This design was run with modified .lib files in place of the original ASAP7 PDK's. Gate delays, capacitances and power were changed (see the excerpt below), so these are not the results of the original ASAP7. The PDK's .lef, .gds and wire RC files are unchanged.

`src/rtl/fetch_unit_pkg.sv`:
```
// Shared constants, queue entry layout and PC helper for the instruction-fetch front end.
package fetch_unit_pkg;

  localparam int INSTR_W = 32;
  localparam int PC_W    = 32;

  localparam logic [PC_W-1:0]    PC_INC    = 32'd4;
  localparam logic [INSTR_W-1:0] NOP_INSTR = 32'h0000_0000;

  typedef struct packed {
    logic [PC_W-1:0]    pc_plus_four;
    logic [INSTR_W-1:0] instr;
  } fetch_entry_t;

  function automatic logic [PC_W-1:0] pc_next(input logic [PC_W-1:0] pc);
    return pc + PC_INC;
  endfunction

endpackage

```
`src/rtl/fetch_queue.sv`:
```
// Circular FIFO of fetched {pc+4, instruction} pairs; head is read combinationally.
// Flush wins over push/pop; the caller guarantees no push when full and no pop when empty.
module fetch_queue
  import fetch_unit_pkg::*;
#(
  parameter int DEPTH = 4
) (
  input  logic                     clk_i,
  input  logic                     rst_ni,
  input  logic                     flush_i,
  input  logic                     push_i,
  input  fetch_entry_t             wdata_i,
  input  logic                     pop_i,
  output fetch_entry_t             rdata_o,
  output logic [$clog2(DEPTH):0]   count_o,
  output logic                     empty_o
);

  localparam int PTR_W = $clog2(DEPTH);
  localparam int CNT_W = PTR_W + 1;

  fetch_entry_t     mem_q [DEPTH];
  logic [PTR_W-1:0] head_q, head_d;
  logic [PTR_W-1:0] tail_q, tail_d;
  logic [CNT_W-1:0] count_q, count_d;

  always_comb begin
    head_d  = head_q;
    tail_d  = tail_q;
    count_d = count_q;
    if (flush_i) begin
      head_d  = '0;
      tail_d  = '0;
      count_d = '0;
    end else begin
      if (push_i) tail_d = tail_q + 1'b1;
      if (pop_i)  head_d = head_q + 1'b1;
      case ({push_i, pop_i})
        2'b10:   count_d = count_q + 1'b1;
        2'b01:   count_d = count_q - 1'b1;
        default: count_d = count_q;
      endcase
    end
  end

  always_ff @(posedge clk_i or negedge rst_ni) begin
    if (!rst_ni) begin
      head_q  <= '0;
      tail_q  <= '0;
      count_q <= '0;
    end else begin
      head_q  <= head_d;
      tail_q  <= tail_d;
      count_q <= count_d;
    end
  end

  // Storage needs no reset: the read side is qualified by count.
  always_ff @(posedge clk_i) begin
    if (push_i && !flush_i) mem_q[tail_q] <= wdata_i;
  end

  assign rdata_o = mem_q[head_q];
  assign count_o = count_q;
  assign empty_o = (count_q == '0);

endmodule

```
`src/rtl/fetch_unit.sv`:
```
// Decoupled IF front end: PC, single-outstanding imem request tracking, stale-response drop, output queue.
// Define FETCH_UNIT_BYPASS_EN to forward a response straight to the consumer when the queue is empty.
module fetch_unit
  import fetch_unit_pkg::*;
#(
  parameter int              DEPTH    = 4,
  parameter logic [PC_W-1:0] RESET_PC = 32'h0000_0000
) (
  input  logic                   clock,
  input  logic                   reset,
  output logic                   imem_req,
  output logic [PC_W-1:0]        imem_addr,
  input  logic                   imem_rvalid,
  input  logic [INSTR_W-1:0]     imem_rdata,
  input  logic                   redirect,
  input  logic [PC_W-1:0]        redirect_pc,
  output logic                   out_valid,
  input  logic                   out_ready,
  output logic [INSTR_W-1:0]     out_instruction,
  output logic [PC_W-1:0]        out_pc_plus_four,
  output logic [$clog2(DEPTH):0] occupancy
);

  localparam int CNT_W = $clog2(DEPTH) + 1;

  logic [PC_W-1:0]  fetch_pc_q, fetch_pc_d;
  logic [PC_W-1:0]  addr_q, addr_d;
  logic             outstanding_q, outstanding_d;
  logic             drop_q, drop_d;

  logic             push, pop, issue, bypass;
  logic             q_push, q_pop, q_empty, space_ok;
  logic [CNT_W-1:0] count;
  logic [CNT_W:0]   occ_after_push, occ_limit;
  fetch_entry_t     head_entry, resp_entry, out_entry;

  assign resp_entry = '{pc_plus_four: pc_next(addr_q), instr: imem_rdata};

  // The reset term keeps the combinational outputs quiet while reset is held.
  assign push = reset && imem_rvalid && !drop_q && !redirect;

`ifdef FETCH_UNIT_BYPASS_EN
  assign bypass = q_empty && push && out_ready;
`else
  assign bypass = 1'b0;
`endif

  assign out_valid = !q_empty || bypass;
  assign pop       = out_valid && out_ready && !redirect;
  assign q_push    = push && !bypass;
  assign q_pop     = pop && !bypass;

  // Issue only if the response is guaranteed a slot: count + push - pop < DEPTH.
  assign occ_after_push = {1'b0, count} + {{CNT_W{1'b0}}, push};
  assign occ_limit      = (CNT_W+1)'(DEPTH) + {{CNT_W{1'b0}}, pop};
  assign space_ok       = occ_after_push < occ_limit;

  assign issue     = reset && !redirect && (!outstanding_q || imem_rvalid) && space_ok;
  assign imem_req  = issue;
  assign imem_addr = issue ? fetch_pc_q : '0;

  always_comb begin
    fetch_pc_d    = fetch_pc_q;
    addr_d        = addr_q;
    outstanding_d = outstanding_q;
    drop_d        = drop_q;
    if (redirect) begin
      fetch_pc_d    = redirect_pc;
      outstanding_d = outstanding_q && !imem_rvalid;
      drop_d        = outstanding_q && !imem_rvalid;
    end else begin
      if (imem_rvalid && drop_q) drop_d = 1'b0;
      if (issue) begin
        addr_d        = fetch_pc_q;
        fetch_pc_d    = pc_next(fetch_pc_q);
        outstanding_d = 1'b1;
      end else if (imem_rvalid) begin
        outstanding_d = 1'b0;
      end
    end
  end

  always_ff @(posedge clock or negedge reset) begin
    if (!reset) begin
      fetch_pc_q    <= RESET_PC;
      addr_q        <= '0;
      outstanding_q <= 1'b0;
      drop_q        <= 1'b0;
    end else begin
      fetch_pc_q    <= fetch_pc_d;
      addr_q        <= addr_d;
      outstanding_q <= outstanding_d;
      drop_q        <= drop_d;
    end
  end

  fetch_queue #(.DEPTH(DEPTH)) u_queue (
    .clk_i   (clock),
    .rst_ni  (reset),
    .flush_i (redirect),
    .push_i  (q_push),
    .wdata_i (resp_entry),
    .pop_i   (q_pop),
    .rdata_o (head_entry),
    .count_o (count),
    .empty_o (q_empty)
  );

  assign out_entry        = bypass ? resp_entry : head_entry;
  assign out_instruction  = out_valid ? out_entry.instr : NOP_INSTR;
  assign out_pc_plus_four = out_valid ? out_entry.pc_plus_four : '0;
  assign occupancy        = count;

endmodule
```
`config.mk`:
```
export PLATFORM = asap7
export DESIGN_NAME = fetch_unit
export DESIGN_NICKNAME = d
export VERILOG_FILES = /design/src/rtl/fetch_unit_pkg.sv /design/src/rtl/fetch_queue.sv /design/src/rtl/fetch_unit.sv
export SDC_FILE = /design/constraint.sdc
export NUM_CORES = 1
export LEC_CHECK = 0
export BC_NLDM_LIB_FILES = /design/modified/asap7sc7p5t_AO_RVT_FF_nldm_211120.lib /design/modified/asap7sc7p5t_INVBUF_RVT_FF_nldm_220122.lib /design/modified/asap7sc7p5t_OA_RVT_FF_nldm_211120.lib /design/modified/asap7sc7p5t_SIMPLE_RVT_FF_nldm_211120.lib /design/modified/asap7sc7p5t_SEQ_RVT_FF_nldm_220123.lib
export BUFFER_PORTS_ARGS = -buffer_cell BUFx3_ASAP7_75t_R
export CORE_ASPECT_RATIO = 1.2
export CORE_UTILIZATION = 29
export CORNER = BC
export CTS_BUF_LIST = BUFx16f_ASAP7_75t_R
export DETAILED_ROUTE_END_ITERATION = 8
export PLACE_DENSITY_LB_ADDON = 0.3
export SETUP_SLACK_MARGIN = 10.0
export SLEW_MARGIN = 20
export SYNTH_ARGS = -nofsm -noshare
export SYNTH_HDL_FRONTEND = slang
export SYNTH_HIERARCHICAL = 1
export SYNTH_MINIMUM_KEEP_SIZE = 0
export SYNTH_SLANG_ARGS = --single-unit
```
`constraint.sdc`:
```
# times in ps, capacitances in fF
create_clock -name clock -period 340 [get_ports clock]
set_clock_uncertainty 10 [all_clocks]
set_input_delay 68 -clock clock [delete_from_list [all_inputs] [get_ports clock]]
set_output_delay 68 -clock clock [all_outputs]
set_load 5 [all_outputs]
```
`asap7_excerpts/config.mk`:
```
# Some lines of asap7/config.mk
# The design's config.mk overrides what is set with ?=.
export DONT_USE_CELLS          = *x1p*_ASAP7* *xp*_ASAP7*
export DONT_USE_CELLS          += SDF* ICG*
export IO_PLACER_H             ?= M4
export IO_PLACER_V             ?= M5
export PLACE_DENSITY ?= 0.60
export MIN_ROUTING_LAYER       ?= M2
export MIN_CLK_ROUTING_LAYER   ?= M4
export MAX_ROUTING_LAYER       ?= M7
```
`asap7_excerpts/tech.lef`:
```
# Some lines of asap7/lef/asap7_tech_1x_201209.lef
LAYER M1
  TYPE ROUTING ;
  DIRECTION VERTICAL ;
  PITCH 0.036 ;
  WIDTH 0.018 ;
END M1
LAYER M2
  TYPE ROUTING ;
  DIRECTION HORIZONTAL ;
  WIDTH 0.018 ;
  PITCH 0.045 0.036 ;
END M2
LAYER M3
  TYPE ROUTING ;
  DIRECTION VERTICAL ;
  PITCH 0.036 ;
  WIDTH 0.018 ;
END M3
LAYER M4
  TYPE ROUTING ;
  DIRECTION HORIZONTAL ;
  PITCH 0.048 ;
  WIDTH 0.024 ;
END M4
LAYER M5
  TYPE ROUTING ;
  DIRECTION VERTICAL ;
  PITCH 0.048 ;
  WIDTH 0.024 ;
END M5
LAYER M6
  TYPE ROUTING ;
  DIRECTION HORIZONTAL ;
  PITCH 0.064 ;
  WIDTH 0.032 ;
END M6
LAYER M7
  TYPE ROUTING ;
  DIRECTION VERTICAL ;
  PITCH 0.064 ;
  WIDTH 0.032 ;
  TYPE ROUTING ;
  DIRECTION VERTICAL ;
END M7
# Some lines of asap7/lef/asap7sc7p5t_28_R_1x_220121a.lef
SITE asap7sc7p5t
  CLASS CORE ;
  SIZE 0.054 BY 0.270 ;
END asap7sc7p5t
```
`asap7_excerpts/setRC.tcl`:
```
# Some lines of asap7/setRC.tcl
# kohm/um and fF/um, for estimates until the routed wires are extracted.
set_layer_rc -layer M2 -resistance 4.62311E-02 -capacitance 1.84542E-01
set_layer_rc -layer M3 -resistance 3.63251E-02 -capacitance 1.53955E-01
set_layer_rc -layer M4 -resistance 2.03083E-02 -capacitance 1.89434E-01
set_layer_rc -layer M5 -resistance 1.93005E-02 -capacitance 1.71593E-01
set_layer_rc -layer M6 -resistance 1.18619E-02 -capacitance 1.76146E-01
set_layer_rc -layer M7 -resistance 1.25311E-02 -capacitance 1.47030E-01
set_wire_rc -signal -resistance 3.23151E-02 -capacitance 1.73323E-01
set_wire_rc -clock -resistance 5.13971E-02 -capacitance 1.44549E-01
```
`asap7_excerpts/modified/cells.lib`:
```
/* modified .lib: these are not the original PDK's values */
/* An excerpt, not the whole library; the values are the modified ones that the flow read. It holds,
   for a selection of cell families, the type with the most instances after synthesis of the first
   run. It also covers part of the worst setup path after synthesis of the first run. Some of that
   path's arcs have their delay table, with only the index points near the path's slews and loads.
   The other tables are samples, cut to their first index points. Units and nominal conditions, the
   same in each file, are given once. Other cells, attributes and tables are omitted. */
/* /design/modified/asap7sc7p5t_AO_RVT_FF_nldm_211120.lib (modified) */
library (asap7sc7p5t_AO_RVT_FF_nldm_211120) {
  delay_model : table_lookup;
  capacitive_load_unit (1,ff);
  leakage_power_unit : "1pW";
  time_unit : "1ps";
  voltage_unit : "1V";
  input_threshold_pct_fall : 50;
  input_threshold_pct_rise : 50;
  nom_voltage : 0.77;
  output_threshold_pct_fall : 50;
  output_threshold_pct_rise : 50;
  slew_lower_threshold_pct_fall : 10;
  slew_lower_threshold_pct_rise : 10;
  slew_upper_threshold_pct_fall : 90;
  slew_upper_threshold_pct_rise : 90;
  lu_table_template (delay_template_7x7_x1) {
    variable_1 : input_net_transition;
    variable_2 : total_output_net_capacitance;
  }
  power_lut_template (power_template_7x7_x1) {
    variable_1 : input_transition_time;
    variable_2 : total_output_net_capacitance;
  }
  cell (AO21x1_ASAP7_75t_R) {
    area : 0.08748;
    leakage_power () {
      value : 101.699;
    }
    pin (Y) {
      direction : output;
      function : "(A1 * A2) + (B)";
      timing () {
        related_pin : "A1";
        timing_sense : positive_unate;
        timing_type : combinational;
        cell_rise (delay_template_7x7_x1) {
          index_1 ("5, 10");
          index_2 ("0.72, 1.44, 2.88");
          values ( \
            "7.3833, 8.74536, 11.185", \
            "7.90902, 9.2733, 11.7097" \
          );
        }
      }
      internal_power () {
        related_pin : "B";
        when : "(!A1 * !A2)";
        rise_power (power_template_7x7_x1) {
          index_1 ("5, 10, 20");
          index_2 ("0.72, 1.44, 2.88");
          values ( \
            "0.156949, 0.164333, 0.170736", \
            "0.149413, 0.155489, 0.162117", \
            "0.145001, 0.150508, 0.157508" \
          );
        }
      }
    }
    pin (A1) {
      direction : input;
      capacitance : 0.930012;
    }
    pin (A2) {
      direction : input;
      capacitance : 0.951259;
    }
    pin (B) {
      direction : input;
      capacitance : 0.951694;
    }
  }
}
/* /design/modified/asap7sc7p5t_INVBUF_RVT_FF_nldm_220122.lib (modified) */
library (asap7sc7p5t_INVBUF_RVT_FF_nldm_211120) {
  lu_table_template (delay_template_7x7_x1) {
    variable_1 : input_net_transition;
    variable_2 : total_output_net_capacitance;
  }
  cell (BUFx2_ASAP7_75t_R) {
    area : 0.0729;
    leakage_power () {
      value : 122.64;
    }
    pin (Y) {
      direction : output;
      function : "A";
      timing () {
        related_pin : "A";
        timing_sense : positive_unate;
        timing_type : combinational;
        cell_fall (delay_template_7x7_x1) {
          index_1 ("5, 10");
          index_2 ("2.88, 5.76, 11.52, 23.04");
          values ( \
            "13.8889, 17.2847, 23.4631, 35.4413", \
            "15.3481, 18.7179, 24.8944, 36.8859" \
          );
        }
      }
    }
    pin (A) {
      direction : input;
      capacitance : 0.813629;
    }
  }
  cell (INVx1_ASAP7_75t_R) {
    area : 0.04374;
    leakage_power () {
      value : 35.8778;
    }
    pin (Y) {
      direction : output;
      function : "!A";
      timing () {
        related_pin : "A";
        timing_sense : negative_unate;
        timing_type : combinational;
        cell_rise (delay_template_7x7_x1) {
          index_1 ("10, 20");
          index_2 ("5.76, 11.52");
          values ( \
            "12.5164, 21.8671", \
            "14.6803, 24.0013" \
          );
        }
      }
    }
    pin (A) {
      direction : input;
      capacitance : 0.717902;
    }
  }
}
/* /design/modified/asap7sc7p5t_OA_RVT_FF_nldm_211120.lib (modified) */
library (asap7sc7p5t_OA_RVT_FF_nldm_211120) {
  lu_table_template (delay_template_7x7_x1) {
    variable_1 : input_net_transition;
    variable_2 : total_output_net_capacitance;
  }
  cell (OA211x2_ASAP7_75t_R) {
    area : 0.11664;
    leakage_power () {
      value : 102.179;
    }
    pin (Y) {
      direction : output;
      function : "(A1 * B * C) + (A2 * B * C)";
      timing () {
        related_pin : "A1";
        timing_sense : positive_unate;
        timing_type : combinational;
        cell_rise (delay_template_7x7_x1) {
          index_1 ("5, 10, 20");
          index_2 ("1.44, 2.88, 5.76");
          values ( \
            "10.2603, 11.7891, 14.314", \
            "11.0127, 12.4908, 15.0279", \
            "12.4614, 13.9754, 16.5029" \
          );
        }
      }
    }
    pin (A1) {
      direction : input;
      capacitance : 0.795514;
    }
    pin (A2) {
      direction : input;
      capacitance : 0.838516;
    }
    pin (B) {
      direction : input;
      capacitance : 0.642415;
    }
    pin (C) {
      direction : input;
      capacitance : 0.657474;
    }
  }
}
/* /design/modified/asap7sc7p5t_SIMPLE_RVT_FF_nldm_211120.lib (modified) */
library (asap7sc7p5t_SIMPLE_RVT_FF_nldm_250407) {
  lu_table_template (delay_template_7x7) {
    variable_1 : input_net_transition;
    variable_2 : total_output_net_capacitance;
  }
  power_lut_template (power_template_7x7) {
    variable_1 : input_transition_time;
    variable_2 : total_output_net_capacitance;
  }
  cell (AND2x2_ASAP7_75t_R) {
    area : 0.08748;
    cell_leakage_power : 165.415;
    leakage_power () {
      value : 165.415;
    }
    pin (Y) {
      direction : output;
      function : "(A * B)";
    }
    pin (A) {
      direction : input;
      capacitance : 0.718219;
    }
    pin (B) {
      direction : input;
      capacitance : 0.732804;
    }
  }
  cell (AND3x1_ASAP7_75t_R) {
    area : 0.08748;
    pin (Y) {
      direction : output;
      function : "(A * B * C)";
      timing () {
        related_pin : "B";
        timing_sense : positive_unate;
        timing_type : combinational;
        cell_rise (delay_template_7x7) {
          index_1 ("10, 20, 40");
          index_2 ("1.44, 2.88, 5.76");
          values ( \
            "11.3767, 13.8706, 18.3518", \
            "12.4268, 14.9257, 19.4051", \
            "13.9784, 16.5344, 21.1105" \
          );
        }
      }
    }
    pin (A) {
      direction : input;
      capacitance : 0.829719;
    }
    pin (B) {
      direction : input;
      capacitance : 0.777808;
    }
    pin (C) {
      direction : input;
      capacitance : 0.81968;
    }
  }
  cell (AND4x1_ASAP7_75t_R) {
    area : 0.10206;
    pin (Y) {
      direction : output;
      function : "(A * B * C * D)";
      timing () {
        related_pin : "C";
        timing_sense : positive_unate;
        timing_type : combinational;
        cell_rise (delay_template_7x7) {
          index_1 ("20, 40");
          index_2 ("0.72, 1.44, 2.88");
          values ( \
            "13.1132, 14.7264, 17.4312", \
            "14.3444, 16.0094, 18.7746" \
          );
        }
      }
    }
    pin (A) {
      direction : input;
      capacitance : 0.835139;
    }
    pin (B) {
      direction : input;
      capacitance : 0.779601;
    }
    pin (C) {
      direction : input;
      capacitance : 0.777381;
    }
    pin (D) {
      direction : input;
      capacitance : 0.800171;
    }
  }
  cell (NAND2x1_ASAP7_75t_R) {
    area : 0.08748;
    cell_leakage_power : 70.8321;
    leakage_power () {
      value : 70.8321;
    }
    pin (Y) {
      direction : output;
      function : "(!A) + (!B)";
      timing () {
        related_pin : "A";
        timing_sense : negative_unate;
        timing_type : combinational;
        cell_rise (delay_template_7x7) {
          index_1 ("5, 10");
          index_2 ("0.72, 1.44");
          values ( \
            "6.2815, 7.90333", \
            "7.60912, 9.24064" \
          );
        }
      }
    }
    pin (A) {
      direction : input;
      capacitance : 1.38109;
    }
    pin (B) {
      direction : input;
      capacitance : 1.3831;
    }
  }
  cell (NOR2x1_ASAP7_75t_R) {
    area : 0.08748;
    cell_leakage_power : 58.2586;
    leakage_power () {
      value : 58.2586;
    }
    pin (Y) {
      direction : output;
      function : "(!A * !B)";
      timing () {
        related_pin : "B";
        timing_sense : negative_unate;
        timing_type : combinational;
        cell_fall (delay_template_7x7) {
          index_1 ("40, 80");
          index_2 ("2.88, 5.76, 11.52");
          values ( \
            "16.6061, 23.6999, 35.1756", \
            "21.4626, 30.8606, 45.2001" \
          );
        }
      }
      internal_power () {
        related_pin : "B";
        rise_power (power_template_7x7) {
          index_1 ("5, 10, 20");
          index_2 ("0.72, 1.44");
          values ( \
            "0.728471, 0.745306", \
            "0.709754, 0.723715", \
            "0.706446, 0.71353" \
          );
        }
      }
    }
    pin (A) {
      direction : input;
      capacitance : 1.50343;
    }
    pin (B) {
      direction : input;
      capacitance : 1.52378;
    }
  }
  cell (OR3x1_ASAP7_75t_R) {
    area : 0.08748;
    pin (Y) {
      direction : output;
      function : "(A) + (B) + (C)";
      timing () {
        related_pin : "B";
        timing_sense : positive_unate;
        timing_type : combinational;
        cell_rise (delay_template_7x7) {
          index_1 ("5, 10, 20");
          index_2 ("0.72, 1.44");
          values ( \
            "9.4185, 11.2911", \
            "10.7419, 12.6165", \
            "12.678, 14.5881" \
          );
        }
      }
    }
    pin (A) {
      direction : input;
      capacitance : 0.640621;
    }
    pin (B) {
      direction : input;
      capacitance : 0.600923;
    }
    pin (C) {
      direction : input;
      capacitance : 0.633343;
    }
  }
  cell (OR4x1_ASAP7_75t_R) {
    area : 0.10206;
    cell_leakage_power : 102.435;
    leakage_power () {
      value : 102.435;
    }
    pin (Y) {
      direction : output;
      function : "(A) + (B) + (C) + (D)";
    }
    pin (A) {
      direction : input;
      capacitance : 0.643791;
    }
    pin (B) {
      direction : input;
      capacitance : 0.601372;
    }
    pin (C) {
      direction : input;
      capacitance : 0.600087;
    }
    pin (D) {
      direction : input;
      capacitance : 0.617834;
    }
  }
  cell (TIEHIx1_ASAP7_75t_R) {
    area : 0.04374;
    cell_leakage_power : 1.65186;
    leakage_power () {
      value : 1.65186;
    }
    pin (H) {
      direction : output;
      function : "1";
    }
  }
  cell (XOR2x2_ASAP7_75t_R) {
    area : 0.16038;
    cell_leakage_power : 298.091;
    leakage_power () {
      value : 298.091;
    }
    pin (Y) {
      direction : output;
      function : "(A * !B) + (!A * B)";
      timing () {
        related_pin : "A";
        timing_sense : non_unate;
        timing_type : combinational;
        cell_rise (delay_template_7x7) {
          index_1 ("5, 10, 20");
          index_2 ("1.44, 2.88");
          values ( \
            "14.552, 16.1806", \
            "15.4763, 17.1075", \
            "17.0839, 18.7165" \
          );
        }
      }
    }
    pin (A) {
      direction : input;
      capacitance : 0.975909;
    }
    pin (B) {
      direction : input;
      capacitance : 1.06011;
    }
  }
}
/* /design/modified/asap7sc7p5t_SEQ_RVT_FF_nldm_220123.lib (modified) */
library (asap7sc7p5t_SEQ_RVT_FF_nldm_220123) {
  lu_table_template (delay_template_7x7) {
    variable_1 : input_net_transition;
    variable_2 : total_output_net_capacitance;
  }
  power_lut_template (passive_power_template_7x1) {
    variable_1 : input_transition_time;
  }
  cell (DFFHQNx1_ASAP7_75t_R) {
    area : 0.2916;
    leakage_power () {
      value : 182.345;
    }
    pin (QN) {
      direction : output;
      function : "IQN";
      timing () {
        related_pin : "CLK";
        timing_sense : non_unate;
        timing_type : rising_edge;
        cell_rise (delay_template_7x7) {
          index_1 ("5, 10");
          index_2 ("0.72, 1.44, 2.88");
          values ( \
            "18.5652, 20.3974, 23.3931", \
            "19.4303, 21.2406, 24.2397" \
          );
        }
      }
    }
    pin (CLK) {
      direction : input;
      capacitance : 0.553331;
      internal_power () {
        when : "(!D * !QN)";
        fall_power (passive_power_template_7x1) {
          index_1 ("5, 10, 20");
          values ( \
            "0.810231, 0.803691, 0.79787" \
          );
        }
      }
    }
    pin (D) {
      direction : input;
      capacitance : 0.658631;
    }
    ff (IQN,IQNN) {
      clocked_on : "CLK";
      next_state : "!D";
    }
  }
}
```
The following results are with the modified .lib, not the original.
## Cells and area after synthesis of the first run, for the excerpt's cell types

Instances and area:

| cell type | count | area (µm²) |
|---|---|---|
| NOR2x1 | 354 | 30.968 |
| DFFHQNx1 | 256 | 74.650 |
| AO21x1 | 238 | 20.820 |
| INVx1 | 164 | 7.173 |
| AND2x2 | 121 | 10.585 |
| NAND2x1 | 83 | 7.261 |
| OA211x2 | 76 | 8.865 |
| BUFx2 | 66 | 4.811 |
| OR4x1 | 23 | 2.347 |
| OR3x1 | 23 | 2.012 |
| XOR2x2 | 17 | 2.726 |
| AND3x1 | 6 | 0.525 |
| AND4x1 | 3 | 0.306 |
| TIEHIx1 | 2 | 0.087 |
| types not in the excerpt (27) | 444 | 72.215 |
| total | 1876 | 245.352 |

## Worst setup path after synthesis of the first run, arc by arc

Ideal clock, no wire load.

| launch | value |
|---|---|
| kind | input port to output port |
| arrival at the input port | 68.0 ps |

Arcs:

| cell type | pins | edge in and out | input slew (ps) | fanout | output load (fF) | cell delay (ps) | output arrival (ps) |
|---|---|---|---|---|---|---|---|
| BUFx2 | A to Y | fall to fall | 0.0 | 10 | 6.67 | 16.8 | 84.8 |
| INVx1 | A to Y | fall to rise | 17.3 | 10 | 10.21 | 21.3 | 106.1 |
| AND4x1 | C to Y | rise to rise | 38.7 | 1 | 0.81 | 14.5 | 120.6 |
| BUFx2 | A to Y | rise to rise | 6.4 | 4 | 4.49 | 15.9 | 136.5 |
| AND3x1 | B to Y | rise to rise | 14.5 | 2 | 2.01 | 12.8 | 149.4 |
| OR3x1 | B to Y | rise to rise | 9.5 | 1 | 0.81 | 10.9 | 160.2 |
| BUFx2 | A to Y | rise to rise | 6.7 | 8 | 5.87 | 17.7 | 178.0 |
| BUFx2 | A to Y | rise to rise | 18.1 | 10 | 10.18 | 25.7 | 203.7 |
| BUFx2 | A to Y | rise to rise | 29.4 | 10 | 15.24 | 33.8 | 237.5 |
| NOR2x1 | B to Y | rise to fall | 42.8 | 1 | 5.00 | 22.3 | 259.8 |

| end of the path | value |
|---|---|
| arrival time | 259.8 ps |
| required time | 262.0 ps |
| path slack | 2.2 ps |

The following results are with the modified .lib, not the original.
==> results of run 1 <==
area by class of cell:
| class | instances | area [um2] |
|---|---|---|
| Fill cell | 3857 | 568 |
| Multi-Input combinational cell | 1243 | 120 |
| Sequential cell | 329 | 102 |
| Timing Repair Buffer | 224 | 21.1 |
| Tap cell | 293 | 8.54 |
| Inverter | 165 | 7.26 |
| Clock buffer | 17 | 5.45 |
| Tie cell | 73 | 3.19 |
| Clock inverter | 11 | 2.04 |
cells in the mapped netlist (6+ instances only):
master       count  area share
OA21x2          21      0.0087
XOR2x2          17       0.011
OR5x1            8      0.0038
BUFx3           21      0.0075
OR3x1           23      0.0082
OR4x1           23      0.0096
AND3x1           6      0.0021
BUFx12f         21       0.022
DFFHQNx1       256        0.30
AND2x2         121       0.043
DFFASRHQNx1     73        0.11
AOI21x1         22       0.010
OAI21x1         23       0.011
OR2x2           12      0.0043
BUFx2           66       0.020
NOR2x1         354        0.13
XNOR2x2          6      0.0039
OA211x2         76       0.036
AO21x1         238       0.085
INVx1          164       0.029
AO21x2         168       0.070
BUFx6f          13      0.0077
NAND2x1         83       0.030
BUFx4f          16      0.0076
sequential cells by signal, summed over array words and instances, names as in the netlist:
register	flops
u_queue/mem_q	256
fetch_pc_q	32
u_queue/tail_q	2
u_queue/count_o	3
outstanding_q	1
addr_q	32
drop_q	1
u_queue/head_q	2
critical path: cells and delay by family, from the launching register on:
family          cells  cell delay, ps
flops               1              32
buf+inv             2              43
compound gates      1              11
simple gates        5              95
kinds of logic after synthesis:
kind of cell              after synthesis  share of synthesized area
buffers and inverters                 302                     0.0944
xor gates and xnor gates               23                     0.0150
DFF                                   329                      0.417
AOI/OAI and AO/OA                     573                      0.238
and+or+nand+nor                       647                      0.235
other                                   2                   0.000357
timing repair:
action | 4_1_cts | 5_1_grt
resized for setup | 1 | 0
setup endpoints to repair | 14 | 0
setup buffers | 0 | 0
layer usage:
| metal | vias to the layer above | GRT usage | wire [um] | part of all wire |
|---|---|---|---|---|
| M7 | - | 0 | 0 | 0 |
| M6 | 0 | 0 | 0 | 0 |
| M5 | 0 | 0.0102 | 102 | 0.020 |
| M4 | 86 | 0.0124 | 309 | 0.061 |
| M3 | 576 | 0.124 | 2370 | 0.47 |
| M2 | 8520 | 0.153 | 2270 | 0.45 |
| M1 | 6430 | - | - | - |
path summary, 6_finish.rpt:
path                                        endpoint  cells after the start  slack [ps]
min in group asynchronous              fetch_pc_q[8]                      2          23
worst max-delay path                    imem_addr[3]                      8          19
worst max register to register  u_queue/mem_q[0][63]                      7          55
worst min register to register             addr_q[6]                      1          15
worst min-delay path                          drop_q                      2           9
max in group asynchronous                 addr_q[26]                      2         243
report_power, final:
group	internal (mW)	switching (mW)
sequential	1.96	0.266
clock	0.910	0.606
combinational	0.959	0.685
total	3.83	1.56
==> run metrics, run 1 <==
status complete, no violations; Final Cycle Share 0.943; Max transition margin 0.557; routability cong. roughly 0.53; count of pins over their slew limit 0; register area share after synthesis 0.417; drt via density about 6.6; Clock Latency Late Sink between 50 and 60 ps; ys flop type DFFHQNx1; DIE WIDTH between 20 and 30 um; Die ar. ~970 um2; Remaining DRCs 0; Worst VDD drop approximately 0.0096 V; chip height ~34 um; depth of the CTS H-tree 1; Final Core Density 0.322; Root Buffer BUFx16f; vias in the first global route between 10000 and 15000; leak pwr between 200 and 250 nW; CP cell instances AND3x1 > OR2x2 > OR3x1 > OA21x2 > OR3x4 > BUFx3 > NOR2x1 > BUFx3; I/O pin count 170; DP Worst Slack ~33 ps; placed cell areas 262 um2; commonest cells after routing, fill and taps aside 354 x NOR2x1, 256 x DFFHQNx1, 238 x AO21x1; post-synthesis cell count approximately 1900; Fin. Hold Viols 0; slowest CP cell OR3x4; # diodes 0; RSZ-0062 raised after global routing false; Inst Count DP ~2300; Req. time, crit path 262 ps; Tot Pwr approximately 5.4 mW; Pwr Density roughly 20000 nW/um2; hold path start imem_rvalid; setup violators final 0; critical path class register to output pin; fin nets between 2000 and 2500; Finished Layout Cells between 2000 and 2500; arrival time at the worst endpoint between 200 and 250 ps; highest clock rate slightly above 3 GHz; Syn-to-layout area delta 9.95%; drt pass-1 iters 4; hold_buf cts 0; Crit Reg-Reg Startpoint addr_q[2]; final setup margin 19.3 ps; final setup TNS 0 ps; clock period minus worst slack 321 ps; Mean Syn Cell Area 0.131 um2; GRT overflow 0; first-pass GRT wire length roughly 7.9 mm; Worst Hold Class primary input to register; largest net degree at the start of global routing 67; clock transition at the registers of the reported paths 19 ps; Largest stage delay, worst path around 32 ps; final instance area 270 um2; Avg WL per Cell ~2.1 um; ys async rst share 0.222; TritonCTS clock tree done; Inserted Clock Buffers 16; CORE AREA between 800 and 900 um2; initial core utilization 0.293; vias post-DR between 15000 and 20000; Post-DP HPWL about 3.5 mm; total of max-cap violations 0; ANT nets after route 0; critical path launch point u_queue/count_o[1]; #FFs+latches synth about 330; Mapped Area between 200 and 250 um2; 1st-iter DRT viols roughly 270; CP Launch Type register; clk buf depth 3; Post-Route WL 5.06 mm; Tightest Pin Transition between 100 and 150 ps; Worst Setup End Kind output pin; Crit path top cell by count BUFx3; clk sinks about 330; Core Rows roughly 120; Port Buffer Count 169; worst hold slack ~9.0 ps; Global Route Usage Sum 0.0616; post-synth cell types about 40; Critical Path Fanout Max 15; most common cell after layout, fill and taps aside NOR2x1; ratio of cells with drive above 1 in the final layout 0.339; Syn. warnings 33
Power figures use the tool's default switching activity.
==> run 2: changes to the inputs <==
--- a/config.mk
+++ b/config.mk
@@ -13,10 +13,9 @@
 export CTS_BUF_LIST = BUFx16f_ASAP7_75t_R
 export DETAILED_ROUTE_END_ITERATION = 8
 export PLACE_DENSITY_LB_ADDON = 0.3
+export REMOVE_ABC_BUFFERS = 1
 export SETUP_SLACK_MARGIN = 10.0
 export SLEW_MARGIN = 20
 export SYNTH_ARGS = -nofsm -noshare
 export SYNTH_HDL_FRONTEND = slang
-export SYNTH_HIERARCHICAL = 1
-export SYNTH_MINIMUM_KEEP_SIZE = 0
 export SYNTH_SLANG_ARGS = --single-unit
The following results are with the modified .lib, not the original.
==> run metrics, run 2 <==
status complete, no violations (unchanged); Post-Route WL 5.52 mm (was 5.06 mm); largest registers u_queue.mem_q: 256 flops, addr_q: 32 flops, fetch_pc_q: 32 flops (was u_queue/mem_q: 256 flops, addr_q: 32 flops, fetch_pc_q: 32 flops); ANT nets after route 0 (unchanged); Post-DP HPWL 3.85 mm (was 3.47 mm); TritonCTS clock tree done (unchanged); RSZ-0062 raised after global routing false (unchanged); Remaining DRCs 0 (unchanged); Req. time, crit path 262 ps (about the same); DIE WIDTH 27.9 um (was 28.6 um); Area contributors post-synth DFFHQNx1 32%, DFFASRHQNx1 12%, AO21x1 9.9%, NAND2x1 6.5%, OA211x2 6.5% (was DFFHQNx1 30%, NOR2x1 13%, DFFASRHQNx1 11%, AO21x1 8.5%, AO21x2 7.0%); post-synthesis cell count 1823 (was 1876); switching share of power 0.303 (was 0.289); ys async rst share 0.222 (unchanged); logic gate share of total power 0.383 (was 0.306); Avg WL per Cell 2.41 um (was 2.15 um); Filler cells 3798 (was 3857); vias in the first global route 14900 (was 14800); initial core utilization 0.294 (was 0.293); Critical Path Fanout Max 26 (was 15); routability cong. 0.548 (was 0.530); # diodes 0 (unchanged); CP Launch Type register (unchanged); Syn. warnings 1 (was 33); clock period minus worst slack 323 ps (was 321 ps); Final Cycle Share 0.949 (was 0.943); ys flop type DFFHQNx1 (unchanged); depth of the CTS H-tree 1 (unchanged); arrival time at the worst endpoint 245 ps (was 243 ps); placed cell areas 256 um2 (was 262 um2); Synth top area share 0.319 (was 0.304); Die ar. 926 um2 (was 967 um2); fin nets 2069 (was 2121); highest clock rate 3.10 GHz (was 3.12 GHz); internal power 4.22 mW (was 3.83 mW); Worst VDD drop 0.00808 V (was 0.00959 V); post-CTS setup repair buffer count 0 (unchanged); max FFs per register 256 (unchanged); Mean Syn Cell Area 0.128 um2 (was 0.131 um2); Tot Pwr 6.05 mW (was 5.38 mW); Pwr Density 23000 nW/um2 (was 20000 nW/um2); CORE AREA 796 um2 (was 838 um2); post-synth top area cell DFFHQNx1 (unchanged); drt via density 7.07 (was 6.63); clk sinks 329 (unchanged); I/O pin count 170 (unchanged); Clock Latency Late Sink 60 ps (was 57 ps); commonest cells after routing, fill and taps aside 266 x AO21x1, 256 x DFFHQNx1, 212 x BUFx3 (was 354 x NOR2x1, 256 x DFFHQNx1, 238 x AO21x1); post-synth cell types 37 (was 41); worst hold slack 5.91 ps (was 9.00 ps); Inserted Clock Buffers 16 (unchanged); Core Rows 114 (was 117); clock power share 0.235 (was 0.282); P_sw 1.84 mW (was 1.56 mW); Post-synth top cells 266 x AO21x1, 256 x DFFHQNx1, 178 x INVx1, 175 x NAND2x1, 138 x AND2x2 (was 354 x NOR2x1, 256 x DFFHQNx1, 238 x AO21x1, 168 x AO21x2, 164 x INVx1); leak pwr 213 nW (was 217 nW); vias post-DR 16200 (was 15600); final instance area 263 um2 (was 270 um2); Worst Hold Class primary input to register (unchanged); setup violators final 0 (unchanged); Port Buffer Count 169 (unchanged); Fin. Hold Viols 0 (unchanged); Mapped Area 234 um2 (was 245 um2); largest net degree at the start of global routing 65 (was 67); critical path class register to output pin (unchanged); count leader, synth AO21x1 (was NOR2x1); total of max-cap violations 0 (unchanged); register area share after synthesis 0.437 (was 0.417); ratio of cells with drive above 1 in the final layout 0.345 (was 0.339); Sequential Power Share 0.381 (was 0.413); Global Route Usage Sum 0.0696 (was 0.0616); 1st-iter DRT viols 475 (was 268); #FFs+latches synth 329 (unchanged); most common cell after layout, fill and taps aside AO21x1 (was NOR2x1); drt pass-1 iters 5 (was 4); Root Buffer BUFx16f (unchanged); Worst Setup End Kind output pin (unchanged); GRT overflow 0 (unchanged); Tightest Pin Transition 167 ps (was 142 ps); clock transition at the registers of the reported paths 20 ps (was 19 ps); clk buf depth 3 (unchanged); most flop-heavy register u_queue.mem_q (was u_queue/mem_q); count of pins over their slew limit 0 (unchanged); chip height 33.1 um (was 33.9 um); Max transition margin 0.479 (was 0.557); Syn-to-layout area delta 12.2% (was 9.95%); first-pass GRT wire length 8.38 mm (was 7.89 mm)
## run 2: changes by cell type in the layout (fill, tap and decap cells not counted), moves of 28 or more
cell / previous run / this run
OA211x2: 76 / 131
NAND2x1: 83 / 174
AO21x2: 168 / 4
AO21x1: 238 / 266
OA21x2: 21 / 114
NOR2x1: 354 / 129
AND3x1: 6 / 45
## run 2: logic make-up (layout without fill, tap and decap cells)
logic type | count (synthesis) | count (layout) | share of synthesized area
other cells | 1 | 73 | 0.000187
xor+xnor | 23 | 23 | 0.0158
buf+inv | 318 | 432 | 0.0781
compound gates | 576 | 576 | 0.250
simple gates | 576 | 576 | 0.219
flops | 329 | 329 | 0.437
## run 2: final timing paths
path / from / end / slack, ps / depth (start not counted)
max: u_queue.count_o[1] / imem_addr[8] / 17 / 6
min: imem_rvalid / outstanding_q / 6 / 2
max reg2reg: u_queue.count_o[1] / fetch_pc_q[31] / 82 / 8
min reg2reg: u_queue.mem_q[0][33] / u_queue.mem_q[0][33] / 11 / 1
max in group asynchronous: reset / fetch_pc_q[16] / 211 / 3
min in group asynchronous: reset / u_queue.count_o[0] / 12 / 2
## run 2: critical path, stage by stage (launching register included)
cell	delay, ps
DFFASRHQNx1	34
OR2x2	23
OR5x1	37
AO22x1	19
BUFx3	24
AND3x1	14
BUFx3	14
## run 2: cell type report
cell class                      instances  area [um2]  area share
Multi-Input combinational cell       1175         114       0.433
Sequential cell                       329         102       0.389
Timing Repair Buffer                  227        21.0      0.0797
Tap cell                              286        8.34      0.0317
Inverter                              178        7.79      0.0296
Clock buffer                           16        5.13      0.0195
Tie cell                               73        3.19      0.0122
Clock inverter                         11        1.31     0.00499
## run 2: power groups by stage
stage	clock, mW	sequential (mW)	combinational [mW]
after global routing	1.48	2.32	2.41
after CTS	1.44	2.31	2.34
after global placement	0	2.36	2.33
after detailed placement	0	2.36	2.34
after floorplan	0	2.45	1.82
final	1.42	2.31	2.32
## run 2: layer usage
| metal | part of all wire | up-vias | track usage | routed length [um] |
|---|---|---|---|---|
| M7 | 0 | - | 0 | 0 |
| M6 | 0 | 0 | 0 | 0 |
| M5 | 0.019 | 0 | 0.0112 | 107 |
| M4 | 0.077 | 93 | 0.0173 | 423 |
| M3 | 0.51 | 745 | 0.149 | 2790 |
| M2 | 0.40 | 9027 | 0.160 | 2200 |
| M1 | - | 6369 | - | - |
## run 2: through the flow
stage               setup TNS, ps   util  worst slack [ps]  instances
floorplan                  -30193      -              -245       1755
global placement                0  0.322              36.0       2267
detailed placement              0  0.322              33.0       2267
CTS                             0  0.330              15.5       2295
global route                    0  0.330              11.7       2295
finish                          0  0.330              17.2       2295
## run 2: what timing repair did
item,in CTS,in global routing
endpoints found under the hold margin,8,0
gates resized for setup,0,0
endpoints found under the setup margin,0,0
hold buffers,1,0
==> run 3: changes to the inputs <==
--- a/config.mk
+++ b/config.mk
@@ -6,11 +6,11 @@
 export NUM_CORES = 1
 export LEC_CHECK = 0
 export BC_NLDM_LIB_FILES = /design/modified/asap7sc7p5t_AO_RVT_FF_nldm_211120.lib /design/modified/asap7sc7p5t_INVBUF_RVT_FF_nldm_220122.lib /design/modified/asap7sc7p5t_OA_RVT_FF_nldm_211120.lib /design/modified/asap7sc7p5t_SIMPLE_RVT_FF_nldm_211120.lib /design/modified/asap7sc7p5t_SEQ_RVT_FF_nldm_220123.lib
-export BUFFER_PORTS_ARGS = -buffer_cell BUFx3_ASAP7_75t_R
+export BUFFER_PORTS_ARGS = -buffer_cell BUFx2_ASAP7_75t_R
 export CORE_ASPECT_RATIO = 1.2
 export CORE_UTILIZATION = 29
 export CORNER = BC
-export CTS_BUF_LIST = BUFx16f_ASAP7_75t_R
+export CTS_BUF_LIST = BUFx8_ASAP7_75t_R
 export DETAILED_ROUTE_END_ITERATION = 8
 export PLACE_DENSITY_LB_ADDON = 0.3
 export REMOVE_ABC_BUFFERS = 1
The following results are with the modified .lib, not the original.
==> run metrics, run 3 (synthesis gave the netlist of run 2 again) <==
drt via density 7.11 (was 7.07); fin nets 2095 (was 2069); clock period minus worst slack 319 ps (was 323 ps); Hold Path Sink u_queue.mem_q[2][21] (was outstanding_q); worst hold slack 6.61 ps (was 5.91 ps); status complete, no violations (unchanged); TritonCTS clock tree done (unchanged); Port Buffer Count 169 (unchanged); drt pass-1 iters 4 (was 5); final setup TNS 0 ps (unchanged); max FFs per register 256 (unchanged); largest net degree at the start of global routing 67 (was 65); # diodes 0 (unchanged); Inserted Clock Buffers 31 (was 16); total of max-cap violations 0 (unchanged); Die ar. 926 um2 (unchanged); Max transition margin 0.387 (was 0.479); ratio of cells with drive above 1 in the final layout 0.360 (was 0.345); RSZ-0062 raised after global routing true (was false); vias in the first global route 15100 (was 14900); Pwr Density 23800 nW/um2 (was 23000 nW/um2); commonest cells after routing, fill and taps aside 266 x AO21x1, 256 x DFFHQNx1, 182 x BUFx2 (was 266 x AO21x1, 256 x DFFHQNx1, 212 x BUFx3); clock transition at the registers of the reported paths 13 ps (was 20 ps); Reg2Reg Depth 6 (was 8); Post-DP HPWL 3.80 mm (was 3.85 mm); Core Rows 114 (unchanged); Crit Reg-Reg Startpoint addr_q[2] (was u_queue.count_o[1]); routability cong. 0.555 (was 0.548); vias post-DR 16600 (was 16200); critical path class register to output pin (unchanged); depth of the CTS H-tree 1 (unchanged); most flop-heavy register u_queue.mem_q (unchanged); Reg2Reg Setup Slack 96 ps (was 82 ps); Post-Route WL 5.63 mm (was 5.52 mm); Critical Path Fanout Max 23 (was 26); Worst Setup End Kind output pin (unchanged); count of pins over their slew limit 0 (unchanged); chip height 33.1 um (unchanged); cell count of the worst hold path 2 (unchanged); DIE WIDTH 27.9 um (unchanged); clk buf depth 3 (unchanged); highest clock rate 3.13 GHz (was 3.10 GHz); Fin. Hold Viols 0 (unchanged); ANT nets after route 0 (unchanged); Syn-to-layout area delta 12.7% (was 12.2%); largest registers u_queue.mem_q: 256 flops, addr_q: 32 flops, fetch_pc_q: 32 flops (unchanged); Remaining DRCs 0 (unchanged); Worst VDD drop 0.00625 V (was 0.00808 V); 1st-iter DRT viols 423 (was 475); first-pass GRT wire length 8.48 mm (was 8.38 mm); clk sinks 329 (unchanged); Worst R2R End u_queue.mem_q[0][62] (was fetch_pc_q[31]); Avg WL per Cell 2.41 um (about the same); Clock Latency Late Sink 66 ps (was 60 ps); final instance area 264 um2 (was 263 um2); GRT overflow 0 (unchanged); DP Worst Slack 22.9 ps (was 33.0 ps); final setup margin 20.5 ps (was 17.2 ps); Tightest Pin Transition 196 ps (was 167 ps); CP Launch Type register (unchanged); placed cell areas 254 um2 (was 256 um2); I/O pin count 170 (unchanged); Worst Hold Class primary input to register (unchanged); Req. time, crit path 262 ps (about the same); setup violators final 0 (unchanged); Final Cycle Share 0.940 (was 0.949); Global Route Usage Sum 0.0702 (was 0.0696); Root Buffer BUFx8 (was BUFx16f); Final Core Density 0.331 (was 0.330); leak pwr 211 nW (was 213 nW); hold path start imem_rdata[21] (was imem_rvalid); initial core utilization 0.294 (unchanged); arrival time at the worst endpoint 241 ps (was 245 ps); CORE AREA 796 um2 (unchanged); most common cell after layout, fill and taps aside AO21x1 (unchanged)
run 3: cell count changes in the layout (fill, tap and decap cells not counted), moves of 16 or more:
cell | previous run | this run
BUFx6f | 13 | 29
BUFx2 | 1 | 182
BUFx3 | 212 | 27
BUFx8 | 0 | 44
BUFx16f | 16 | 0
run 3: how the worst max path moves through the flow:
stage | start | end | slack, ps | cells after the start
global route | u_queue.count_o[0] | out_instruction[27] | 9 | 5
global placement | out_ready | imem_addr[10] | 23 | 7
floorplan | out_ready | imem_req | -245 | 5
finish | u_queue.count_o[0] | out_instruction[27] | 21 | 5
detailed placement | out_ready | imem_req | 23 | 7
CTS | u_queue.head_q[0] | out_pc_plus_four[21] | 11 | 5
run 3: power breakdown:
group	internal, mW	switching [mW]
clock	1.12	0.584
combinational	1.25	1.00
sequential	2.05	0.260
total	4.43	1.85
run 3: through the flow:
stage	std cells	total power [mW]
after floorplan	1755	4.27
final	2336	6.27
after global routing	2336	6.44
after global placement	2261	4.61
after CTS	2334	6.31
after detailed placement	2261	4.62
run 3: area by class of cell:
| type | instances | area [um2] |
|---|---|---|
| repair buffers | 238 | 19.9 |
| fillers | 3851 | 532 |
| flip-flops and latches | 329 | 102 |
| clock inverters | 13 | 0.933 |
| tie cells | 73 | 3.19 |
| well taps | 286 | 8.34 |
| multi-input cells | 1175 | 114 |
| inverters | 178 | 7.79 |
| clock buffers | 44 | 7.70 |
run 3: repair_timing:
action	CTS	global route
setup buffers	3	2
endpoints found under the hold margin	19	0
hold buffers	13	0
pin swaps	1	0
gates resized for setup	1	1
endpoints found under the setup margin	21	46
run 3: critical path: stages (launching register included):
cell and delay [ps]:
DFFASRHQNx1 35, INVx1 15, OR3x4 45, BUFx6f 27
OA21x2 11, BUFx2 16
run 3: layer usage:
layer	track usage	up-vias	wire (um)
M1	-	6436	-
M2	0.165	9292	2310
M3	0.146	748	2760
M4	0.0167	123	426
M5	0.0129	0	125
M6	0	0	0
M7	0	-	0
